## config.mk

```make
export PLATFORM = ihp-sg13g2
export DESIGN_NAME = divu_iter_flat
export DESIGN_NICKNAME = d
export VERILOG_FILES = /design/src/rtl/divu_if.sv /design/src/rtl/divu_iter.sv /design/src/flat_wrapper.sv
export SDC_FILE = /design/constraint.sdc
export NUM_CORES = 1
export LEC_CHECK = 0
export BUFFER_PORTS_ARGS = -buffer_cell sg13g2_buf_2
export CORE_AREA = 20 20 216 219
export CTS_CLUSTER_SIZE = 7
export DETAILED_ROUTE_END_ITERATION = 10
export DIE_AREA = 0 0 236 239
export PLACE_DENSITY = 0.65
export RECOVER_POWER = 100
export SYNTH_ARGS = -nofsm -noshare
export SYNTH_HDL_FRONTEND = slang
export SYNTH_SLANG_ARGS = --single-unit
```

## constraint.sdc

```tcl
create_clock -name clk -period 3.07 [get_ports clk]
set_clock_uncertainty 0.2 [all_clocks]
set_input_delay 0.1535 -clock clk [delete_from_list [all_inputs] [get_ports clk]]
set_output_delay 0.1535 -clock clk [all_outputs]
set_load 0.01 [all_outputs]
```

## src/rtl/divu_if.sv

```systemverilog
`default_nettype none
// ============================================================================
// Module      : divu_if
// Description : Request/result bundle between the pipeline and divu_iter.
// Revision    : 1.0 - initial release
// ============================================================================
interface divu_if #(
    parameter int WIDTH = 32
);
    logic             start;
    logic [WIDTH-1:0] a;
    logic [WIDTH-1:0] b;
    logic [WIDTH-1:0] hi;
    logic [WIDTH-1:0] lo;
    logic             busy;
    logic             done;

    modport master (output start, a, b, input hi, lo, busy, done);
    modport slave  (input start, a, b, output hi, lo, busy, done);
endinterface
`default_nettype wire

```

## src/rtl/divu_iter.sv

```systemverilog
`default_nettype none
// ============================================================================
// Module      : divu_iter
// Description : Iterative restoring unsigned divider, one quotient bit/clock.
//               Quotient to lo, remainder to hi.
// Revision    : 1.0 - initial release
// ============================================================================
module divu_iter #(
    parameter int WIDTH = 32
) (
    input  wire       clk,
    input  wire       reset,
    divu_if.slave     bus
);

    localparam int c_CNT_W = (WIDTH > 1) ? $clog2(WIDTH) : 1;
    localparam logic [c_CNT_W-1:0] c_LAST = c_CNT_W'(WIDTH - 1);

    typedef enum logic [0:0] {
        S_IDLE = 1'b0,
        S_RUN  = 1'b1
    } state_t;

    state_t             r_state;
    logic [WIDTH-1:0]   r_quo;
    logic [WIDTH-1:0]   r_div;
    logic [WIDTH-1:0]   r_rem;
    logic [c_CNT_W-1:0] r_cnt;
    logic [WIDTH-1:0]   r_hi;
    logic [WIDTH-1:0]   r_lo;
    logic               r_busy;
    logic               r_done;

    // The remainder stays below the divisor between steps, so WIDTH bits hold
    // it; only the shifted value needs the extra bit for the compare.
    logic [WIDTH:0]     w_rem_sh;
    logic               w_ge;
    logic [WIDTH-1:0]   w_diff;
    logic [WIDTH-1:0]   w_rem_nx;
    logic [WIDTH-1:0]   w_quo_nx;

    assign w_rem_sh = {r_rem, r_quo[WIDTH-1]};
    assign w_ge     = (w_rem_sh >= {1'b0, r_div});
    assign w_diff   = w_rem_sh[WIDTH-1:0] - r_div;
    assign w_rem_nx = w_ge ? w_diff : w_rem_sh[WIDTH-1:0];
    assign w_quo_nx = {r_quo[WIDTH-2:0], w_ge};

    always_ff @(posedge clk or negedge reset) begin
        if (!reset) begin
            r_state <= S_IDLE;
            r_quo   <= '0;
            r_div   <= '0;
            r_rem   <= '0;
            r_cnt   <= '0;
            r_hi    <= '0;
            r_lo    <= '0;
            r_busy  <= 1'b0;
            r_done  <= 1'b0;
        end else begin
            r_done <= 1'b0;
            if (r_state == S_IDLE) begin
                if (bus.start) begin
                    r_quo   <= bus.a;
                    r_div   <= bus.b;
                    r_rem   <= '0;
                    r_cnt   <= '0;
                    r_busy  <= 1'b1;
                    r_state <= S_RUN;
                end
            end else begin
                r_rem <= w_rem_nx;
                r_quo <= w_quo_nx;
                r_cnt <= r_cnt + 1'b1;
                if (r_cnt == c_LAST) begin
                    r_lo    <= w_quo_nx;
                    r_hi    <= w_rem_nx;
                    r_busy  <= 1'b0;
                    r_done  <= 1'b1;
                    r_state <= S_IDLE;
                end
            end
        end
    end

    assign bus.hi   = r_hi;
    assign bus.lo   = r_lo;
    assign bus.busy = r_busy;
    assign bus.done = r_done;

endmodule
`default_nettype wire

```

## src/flat_wrapper.sv

```systemverilog
// flat-port wrapper written by rule: the top's interface ports become plain ports
module divu_iter_flat 
#(
    parameter int WIDTH = 32
)
  (clk, reset, bus_start, bus_a, bus_b, bus_hi, bus_lo, bus_busy, bus_done);
  divu_if #(.WIDTH(WIDTH)) bus_i ();
  input  wire clk;
  input  wire reset;
  input wire logic [$bits(bus_i.start)-1:0] bus_start;
  input wire logic [$bits(bus_i.a)-1:0] bus_a;
  input wire logic [$bits(bus_i.b)-1:0] bus_b;
  output wire logic [$bits(bus_i.hi)-1:0] bus_hi;
  output wire logic [$bits(bus_i.lo)-1:0] bus_lo;
  output wire logic [$bits(bus_i.busy)-1:0] bus_busy;
  output wire logic [$bits(bus_i.done)-1:0] bus_done;
  assign bus_i.start = bus_start;
  assign bus_i.a = bus_a;
  assign bus_i.b = bus_b;
  assign bus_hi = bus_i.hi;
  assign bus_lo = bus_i.lo;
  assign bus_busy = bus_i.busy;
  assign bus_done = bus_i.done;
  divu_iter #(.WIDTH(WIDTH)) u_core (.clk(clk), .reset(reset), .bus(bus_i));
endmodule
```

==> results.py, run 1 <==
metrics = {
    "power": {
        "p_int_mw": 8.15,
        "pwr-share-clk_pct": 19.3,
        "p_seq_share_pct": 43.3,
        "combPwrFrac_pct": 37.4,
        "switchingPower_mw": 3.63,
        "p_leak_nw": 1220,
        "peakVddDrop_mv": 10.5,
        "power_density_nw_per_um2": 572,
        "power_switching_share_pct": 30.8,
    },
    "clock_network": {
        "clk_latency_ns": 0.37,
        "htree_levels": 5,
        "path_clk_slew_ns": 0.03,
        "cts_made_buffers": 49,
        "clkSinkCount": 168,
        "cts_tree": "done",
        "clockBufferDepth": 3,
        "clock-root-buffer": "buf_8",
    },
    "outcome": {
        "violations": "max-fanout violations",
        "status": "finished with violations",
    },
    "sta": {
        "setup_tns_ns": 0,
        "timing.final.max_slew_violations": 0,
        "max_freq_mhz": 382,
        "hold_slack_ns": 0.0844,
        "worst_pin_slew_ns": 0.396,
        "hold_violations": 0,
        "fin_crit_sh_pct": 85.2,
        "maxSlewHeadroom_pct": 84.2,
        "period_minus_slack_ns": 2.62,
        "setup_viol": 0,
        "rsz0062_at_grt": "no",
        "drv_fanout": 1,
    },
    "global_route": {
        "overflow": 0,
        "grt_max_degree": 17,
        "grt_use_total_pct": 7.82,
        "grt_pass1_wl_um": 52700,
        "antenna_found_initial": 0,
        "grt_pass1_vias": 8130,
    },
    "synthesis": {
        "syn-cell-area_um2": 17000,
        "netlist_instances": 1000,
        "yosysSeqAreaShare_pct": 48.4,
        "synth.ff_latch_count": 168,
        "ys.flop_type": "dfrbpq_1",
        "synth-warning-count": 1,
        "postSynthAreaPerCell_um2": 17.0,
        "ys_top_cells_by_count": "dfrbpq_1, nand2_1, o21ai_1",
        "yosysTopAreaCellShare_pct": 48.4,
        "synth_cell_types": 39,
        "syn_nets": 1067,
        "yosysTopAreaCell": "dfrbpq_1",
        "synth.most_common_cell": "dfrbpq_1",
        "synth_top_cells_by_area": "dfrbpq_1, mux2_1, xnor2_1",
    },
    "setup_path": {
        "crit_slowest_cell": "a221oi_1",
        "crit_path_start_kind": "flop",
        "path_max_fanout": 8,
        "arrival_ns": 2.65,
        "crit_required_ns": 3.11,
        "worst-path-buf-inv": 1,
        "slowest_delay_ns": 0.32,
        "crit_top_cell": "a221oi_1",
        "endpoint_kind": "flop",
        "crit_family": "compound AO/OA/AOI/OAI gates",
        "critical_path_class": "flop to flop",
        "crit_chain": "nand2b_1, a221oi_1, nand3b_1, a221oi_1, a21oi_1, or4_1, nand3_1, a21o_1, buf_1, nor2_1, xnor2_1, o21ai_1",
    },
    "flow_run": {
        "maxCapViolCount": 0,
    },
    "route": {
        "wl_per_cell_um": 26.6,
        "wl_um": 33800,
        "metal3_length_um": 16300,
        "drtIter0Drc": 284,
        "num_vias": 7718,
        "drt-pass1-iter-count": 5,
        "drt-metal2-wl_um": 16700,
        "drc": 0,
        "routed_via_density": 6.06,
        "ant_nets": 0,
        "metal4_length_um": 769,
    },
    "layout": {
        "nets": 1334,
        "area_growth_pct": 21.3,
        "antenna_cells": 0,
        "n_fill_cell": 2051,
        "final_util_pct": 54.6,
        "fin_cells": 1273,
        "drive_gt1_share_pct": 10.4,
    },
    "place": {
        "dp_hpwl_um": 25700,
        "io_buffers": 132,
        "dp_cells": 1144,
        "gp_congestion": 0.501,
    },
    "floorplanning": {
        "die_w_um": 236,
        "die_h_um": 239,
        "rows": 51,
        "num_tap_cells": 0,
        "ios": 133,
        "design.die.area_um2": 56400,
        "core_area_um2": 37800,
        "start_util_pct": 45.0,
    },
    "hold_path": {
        "hp-class": "flop to flop",
    },
}
-- worst register-to-register path: cells and delay by family (launching register included) --
| family | cells | stage delay [ns] |
|---|---|---|
| and+or+nand+nor | 5 | 0.67 |
| xor gates and xnor gates | 1 | 0.16 |
| buffers and inverters | 1 | 0.23 |
| AOI/OAI and AO/OA | 5 | 0.99 |
| DFF | 1 | 0.24 |
-- kinds of logic (layout without fill, tap and decap cells) --
| group | after synthesis | after routing | share of synthesized area, % |
|---|---|---|---|
| buffers and inverters | 115 | 388 | 5.59 |
| DFF | 168 | 168 | 48.4 |
| muxes | 83 | 83 | 8.86 |
| and+or+nand+nor | 381 | 381 | 20.4 |
| xor gates and xnor gates | 66 | 66 | 5.64 |
| AOI/OAI and AO/OA | 187 | 187 | 11.1 |
-- sequential cells by signal, summed over array words and instances, names as in the netlist --
signal	cells
u_core.bus.busy	1
u_core.r_rem	32
u_core.bus.lo	32
u_core.bus.done	1
u_core.r_quo	32
u_core.r_div	32
u_core.r_cnt	5
u_core.r_state	1
u_core.bus.hi	32
-- what timing repair did --
item                      in CTS  in global routing
hold endpoints to repair      66                  0
hold buffers                  72                  0
setup buffers                  0                  0
resized for setup              0                  0
-- layout make-up --
type	count	area, um^2	share of cell area [%]
inverters	33	181	0.880
flip-flops and latches	168	8230	39.9
clock buffers	49	1500	7.30
clock inverters	8	43.5	0.211
repair buffers	298	2930	14.2
multi-input cells	717	7720	37.5
-- per-layer routing --
metal | GRT usage, % | up-vias | part of all wire [%]
Metal5 | 0 | - | 0.10
Metal4 | 0.0532 | 5 | 2.3
Metal3 | 13.6 | 142 | 48
Metal2 | 18.0 | 3477 | 49
Metal1 | - | 4094 | -
-- power by group through the flow --
stage | Clock, mW | Sequential (mW) | Combinational [mW]
final | 2.28 | 5.10 | 4.40
after global routing | 2.40 | 5.21 | 4.92
after CTS | 2.31 | 5.12 | 4.64
after detailed placement | 0 | 5.13 | 4.56
after global placement | 0 | 5.12 | 4.53
after floorplan | 0 | 4.90 | 3.81
-- per-stage QoR --
stage / power, mW / area [um^2] / setup slack, ns
floorplan: 8.71 / 17000 / 0.954
global placement: 9.65 / 18100 / 0.618
detailed placement: 9.69 / 18100 / 0.551
CTS: 12.1 / 20800 / 0.532
global route: 12.5 / 20600 / 0.201
finish: 11.8 / 20600 / 0.453
-- path summary, 6_finish.rpt --
path	startpoint	to	slack, ns	depth (start not counted)
setup / recovery	u_core.r_div[5]	u_core.r_rem[20]	0.45	12
hold / removal	u_core.bus.lo[0]	u_core.bus.lo[0]	0.08	2
setup reg to reg	u_core.r_div[5]	u_core.r_rem[20]	0.45	12
hold reg to reg	u_core.bus.lo[0]	u_core.bus.lo[0]	0.08	2
max in group asynchronous	reset	u_core.bus.hi[16]	1.59	5
min in group asynchronous	reset	u_core.r_div[16]	0.28	2
-- placed cells by master, fill, tap and decap left out, drive strengths merged --
| master | n |
|---|---|
| buf | 275 |
| dfrbpq | 168 |
| nand2 | 125 |
| o21ai | 88 |
| mux2 | 83 |
| dlygate4sd3 | 72 |
| a21oi | 60 |
| xnor2 | 55 |
| inv | 41 |
| nor2 | 41 |
| and2 | 38 |
| nand3 | 32 |
| nand2b | 29 |
| nor3 | 28 |
| nor2b | 28 |
| a21o | 20 |
| nor4 | 17 |
| a221oi | 14 |
| nand4 | 14 |
| xor2 | 11 |
| nand3b | 8 |
| or2 | 6 |
| or3 | 5 |
| a22oi | 5 |
| or4 | 4 |
| and3 | 3 |
| and4 | 3 |
(Power assumes the default switching activity.)
==> run 2: changes to the inputs <==
--- a/config.mk
+++ b/config.mk
@@ -6,12 +6,12 @@
 export NUM_CORES = 1
 export LEC_CHECK = 0
 export BUFFER_PORTS_ARGS = -buffer_cell sg13g2_buf_2
-export CORE_AREA = 20 20 216 219
+export CORE_AREA = 20 20 204 207
 export CTS_CLUSTER_SIZE = 7
 export DETAILED_ROUTE_END_ITERATION = 10
-export DIE_AREA = 0 0 236 239
-export PLACE_DENSITY = 0.65
-export RECOVER_POWER = 100
+export DIE_AREA = 0 0 224 227
+export PLACE_DENSITY = 0.73
+export RECOVER_POWER = 25
 export SYNTH_ARGS = -nofsm -noshare
 export SYNTH_HDL_FRONTEND = slang
 export SYNTH_SLANG_ARGS = --single-unit
==> run 2 against run 1 <==
  * The run still ends with max-fanout violations unresolved
  * Flip-flop and latch count stayed put
  * Die area shrank 9.9%
  * Core utilization increased by 7.3 points
  * Via count increased by 2.1%
  * Critical path type unchanged
  * Largest cell class unchanged
  * Largest power group unchanged
==> results.py, run 2 (synthesis results as in run 1) <==
metrics = {
    "route": {
        "ant_nets": 0,
        "drt-pass1-iter-count": 4,
        "wl_um": 35500,
        "drc": 0,
        "num_vias": 7882,
        "wl_per_cell_um": 28.0,
        "drtIter0Drc": 437,
        "routed_via_density": 6.20,
    },
    "clock_network": {
        "clkSinkCount": 168,
        "path_clk_slew_ns": 0.03,
        "htree_levels": 5,
        "cts_tree": "done",
        "clock-root-buffer": "buf_8",
        "cts_made_buffers": 49,
        "clockBufferDepth": 3,
        "cts_resized": 0,
        "clk_latency_ns": 0.38,
    },
    "layout": {
        "final_common_cell": "dfrbpq_1",
        "drive_gt1_share_pct": 12.7,
        "fin_cells": 1271,
        "fin_area_um2": 20600,
        "area_growth_pct": 21.5,
        "antenna_cells": 0,
        "final_cell_mix": "dfrbpq_1, buf_1, nand2_1",
        "nets": 1332,
        "final_util_pct": 61.9,
    },
    "floorplanning": {
        "die_w_um": 224,
        "design.die.area_um2": 50800,
        "die_h_um": 227,
        "start_util_pct": 51.0,
        "rows": 48,
        "core_area_um2": 33400,
        "ios": 133,
        "num_tap_cells": 0,
    },
    "flow_run": {
        "maxCapViolCount": 0,
    },
    "setup_path": {
        "rr_worst_depth": 13,
        "timing.rr.start": "u_core.r_div[21]",
        "crit_family": "simple AND/OR/NAND/NOR gates",
        "crit_chain": "nand2b_1, nand3_1, nor4_1, nand2_1, a21oi_2, or4_1, nand3_1, a21oi_2, buf_1, buf_1, nand2_2, xnor2_1, a21o_1",
        "path_max_fanout": 8,
        "worst-path-buf-inv": 2,
        "crit_required_ns": 3.13,
        "crit_start": "u_core.r_div[21]",
        "arrival_ns": 2.62,
        "endpoint_kind": "flop",
        "crit_path_start_kind": "flop",
        "critical_path_class": "flop to flop",
        "slowest_delay_ns": 0.30,
        "crit_slowest_cell": "nor4_1",
        "cp.depth": 13,
    },
    "sta": {
        "max_freq_mhz": 391,
        "period_minus_slack_ns": 2.56,
        "fin_crit_sh_pct": 83.4,
        "worst_pin_slew_ns": 0.480,
        "setup_viol": 0,
        "hold_violations": 0,
        "timing.final.max_slew_violations": 0,
        "setup_tns_ns": 0,
        "setup_ws_ns": 0.511,
        "maxSlewHeadroom_pct": 80.8,
        "drv_fanout": 1,
        "rsz0062_at_grt": "no",
        "hold_slack_ns": 0.0885,
    },
    "power": {
        "power_density_nw_per_um2": 581,
        "p_leak_nw": 955,
        "finalPower_mw": 12.0,
        "peakVddDrop_mv": 14.6,
    },
    "hold_path": {
        "hp-start": "u_core.bus.hi[27]",
        "hp-class": "flop to flop",
        "hold_path_depth": 2,
    },
    "outcome": {
        "violations": "max-fanout violations",
        "status": "finished with violations",
    },
    "global_route": {
        "grt_pass1_vias": 8122,
        "overflow": 0,
        "grt_max_degree": 17,
        "grt_use_total_pct": 9.18,
        "grt_pass1_wl_um": 54800,
        "antenna_found_initial": 0,
    },
    "place": {
        "dp_hpwl_um": 25400,
        "pre_cts_ws_ns": 0.502,
        "placed_area_um2": 18100,
        "gp_congestion": 0.577,
        "dp_cells": 1148,
        "io_buffers": 132,
    },
}
## run 2: tightest hold or removal path: cells and delay by family (launching register included)
kind	cells	cell delay (ns)
AO/OA/AOI/OAI	1	0.04
flip-flops	1	0.18
AND/OR/NAND/NOR	1	0.04
## run 2: power breakdown
group	total (mW)	internal, mW	switching (mW)
logic	4.58	2.15	2.43
clock network	2.28	1.55	0.729
registers	5.14	4.51	0.625
## run 2: routing by layer
metal   vias to the layer above  global-route usage (%)  wire [um]
Metal2                     3672                    22.4      18400
Metal1                     4076                       -          -
Metal4                        0                       0        714
Metal3                      134                    15.1      16500
Metal5                        -                       0          0
## run 2: what timing repair did
action | in CTS | in global routing
hold endpoints to repair | 66 | 0
hold buffers | 66 | 0
setup buffers | 0 | 0
## run 2: worst paths after layout
path	endpoint	slack [ns]
max	u_core.r_rem[24]	0.51
min	u_core.bus.hi[27]	0.09
max reg2reg	u_core.r_rem[24]	0.51
min reg2reg	u_core.bus.hi[27]	0.09
max in group asynchronous	u_core.bus.hi[19]	1.43
min in group asynchronous	u_core.bus.hi[27]	0.28
## run 2: cell type report
cell class / instances / area (um^2)
fill: 1651 / 12700
sequential: 168 / 8230
multi-input combinational: 717 / 7810
timing repair buffer: 296 / 2880
clock buffer: 49 / 1500
inverter: 33 / 181
clock inverter: 8 / 43.5
==> run 3: changes to the inputs <==
==> constraint.sdc (replaced) <==
create_clock -name clk -period 2.5 [get_ports clk]
set_clock_uncertainty 0.2 [all_clocks]
set_input_delay 0.125 -clock clk [delete_from_list [all_inputs] [get_ports clk]]
set_output_delay 0.125 -clock clk [all_outputs]
set_load 0.01 [all_outputs]
==> run 3 against run 2 <==
  * The flow still finishes with violations (max-fanout violations)
  * Global-route usage decreased by 0.19 points
  * Flip-flop and latch count unchanged
  * Die area stayed put
  * Register-to-register slack got worse by 0.36 ns
  * Design area rose by 1.2%
  * Largest cell class unchanged
==> results.py, run 3 (synthesis results as in run 1) <==
metrics = {
    "layout": {
        "multiInputGateArea_um2": 7830,
        "seqCellArea_um2": 8230,
        "n_fill_cell": 1621,
        "final_cell_mix": "dfrbpq_1, buf_1, nand2_1",
        "antenna_cells": 0,
        "nets": 1350,
        "final_common_cell": "dfrbpq_1",
        "drive_gt1_share_pct": 15.1,
        "area_growth_pct": 23.0,
    },
    "setup_path": {
        "endpoint_kind": "flop",
        "critical_path_class": "flop to flop",
        "crit_slowest_cell": "dfrbpq_1",
        "arrival_ns": 2.40,
        "rr_worst_depth": 15,
        "path_max_fanout": 8,
        "crit_top_cell": "buf_2",
        "crit_path_start_kind": "flop",
        "crit_chain": "xnor2_1, nand3_1, nor4_1, o21ai_1, buf_2, a21oi_2, or4_1, nand3_1, a21oi_2, buf_2, buf_8, buf_2, nand2_2, xnor2_1, mux2_1",
        "slowest_delay_ns": 0.22,
        "crit_required_ns": 2.55,
    },
    "clock_network": {
        "clockBufferDepth": 3,
        "htree_levels": 5,
        "clk_latency_ns": 0.37,
        "cts_tree": "done",
        "path_clk_slew_ns": 0.03,
        "clkSinkCount": 168,
        "clock-root-buffer": "buf_8",
        "cts_made_buffers": 49,
    },
    "sta": {
        "drv_fanout": 1,
        "fin_crit_sh_pct": 93.9,
        "hold_violations": 0,
        "worst_pin_slew_ns": 0.459,
        "max_freq_mhz": 426,
        "timing.final.max_slew_violations": 0,
        "setup_viol": 0,
        "setup_tns_ns": 0,
        "period_minus_slack_ns": 2.35,
        "maxSlewHeadroom_pct": 81.7,
    },
    "hold_path": {
        "hp-class": "flop to flop",
        "hold_path_depth": 2,
    },
    "floorplanning": {
        "num_tap_cells": 0,
        "core_area_um2": 33400,
        "die_w_um": 224,
        "rows": 48,
        "ios": 133,
        "start_util_pct": 51.0,
        "design.die.area_um2": 50800,
        "die_h_um": 227,
    },
    "power": {
        "peakVddDrop_mv": 12.3,
        "p_leak_nw": 947,
        "finalPower_mw": 15.0,
        "power_density_nw_per_um2": 716,
    },
    "outcome": {
        "violations": "max-fanout violations",
        "status": "finished with violations",
    },
    "route": {
        "drtIter0Drc": 406,
        "num_vias": 7963,
        "wl_um": 34500,
        "ant_nets": 0,
        "drt-pass1-iter-count": 5,
        "routed_via_density": 6.18,
        "drc": 0,
        "wl_per_cell_um": 26.8,
    },
    "global_route": {
        "grt_use_total_pct": 8.99,
        "grt_max_degree": 17,
        "antenna_found_initial": 0,
        "grt_pass1_wl_um": 54100,
        "grt_pass1_vias": 8237,
        "overflow": 0,
    },
    "place": {
        "dp_hpwl_um": 25600,
        "io_buffers": 132,
        "gp_congestion": 0.579,
    },
    "flow_run": {
        "maxCapViolCount": 0,
    },
}
## run 3: cell types whose count changed in the layout (fill, tap and decap cells not counted)
| cell | previous run | this run |
|---|---|---|
| nor4_2 | 4 | 5 |
| nor2b_1 | 25 | 24 |
| buf_1 | 159 | 147 |
| nor2b_2 | 3 | 4 |
| dfrbpq_2 | 0 | 1 |
| buf_2 | 71 | 97 |
| buf_8 | 33 | 36 |
| dfrbpq_1 | 168 | 167 |
| nor4_1 | 13 | 12 |
| buf_4 | 0 | 1 |
## run 3: power by group
| group | switching (mW) | internal, mW |
|---|---|---|
| clock | 0.885 | 1.91 |
| combinational | 3.06 | 2.82 |
| sequential | 0.751 | 5.54 |
| total | 4.69 | 10.3 |
## run 3: final timing paths
kind,startpoint,endpoint,slack [ns]
max,u_core.r_div[13],u_core.bus.hi[10],0.15
min,u_core.bus.lo[0],u_core.bus.lo[0],0.08
max reg2reg,u_core.r_div[13],u_core.bus.hi[10],0.15
min reg2reg,u_core.bus.lo[0],u_core.bus.lo[0],0.08
max in group asynchronous,reset,u_core.r_div[28],1.00
min in group asynchronous,reset,u_core.r_rem[13],0.30
## run 3: through the flow
step                      setup WS [ns]  util [%]  cell area (um^2)  hold slack (ns)  instances
after global routing           -0.00792      62.7             20900           0.0687       1289
after detailed placement         0.0720      54.7             18200           0.0758       1155
after floorplan                   0.384         -             17000           0.0206       1000
final                             0.151      62.7             20900           0.0782       1289
after CTS                        0.0252      62.6             20900           0.0687       1278
after global placement            0.112      54.7             18200           0.0735       1155
## run 3: final cells by class
type                    count  share of cell area (%)
multi-input cells         717                    37.5
repair buffers            314                    14.9
inverters                  33                   0.868
flip-flops and latches    168                    39.4
clock inverters             8                   0.208
clock buffers              49                    7.20
## run 3: critical path: cells and delay by family (launching register included)
kind / cells / cell delay, ns
flops: 1 / 0.22
simple gates: 5 / 0.66
xor+xnor: 2 / 0.27
compound gates: 3 / 0.32
buf+inv: 4 / 0.42
mux: 1 / 0.14
## run 3: per-layer routing
layer   wire length [um]  vias up  global-route usage (%)
Metal5                 0        -                       0
Metal3             16400      183                    15.1
Metal1                 -     4108                       -
Metal2             17000     3672                    21.2
Metal4              1120        0                   0.340
## run 3: timing repair
action                     4_1_cts  5_1_grt
setup buffers                    0       11
gates resized for setup          0        5
setup endpoints to repair        0       53
hold buffers                    66        0
hold endpoints to repair        77        0
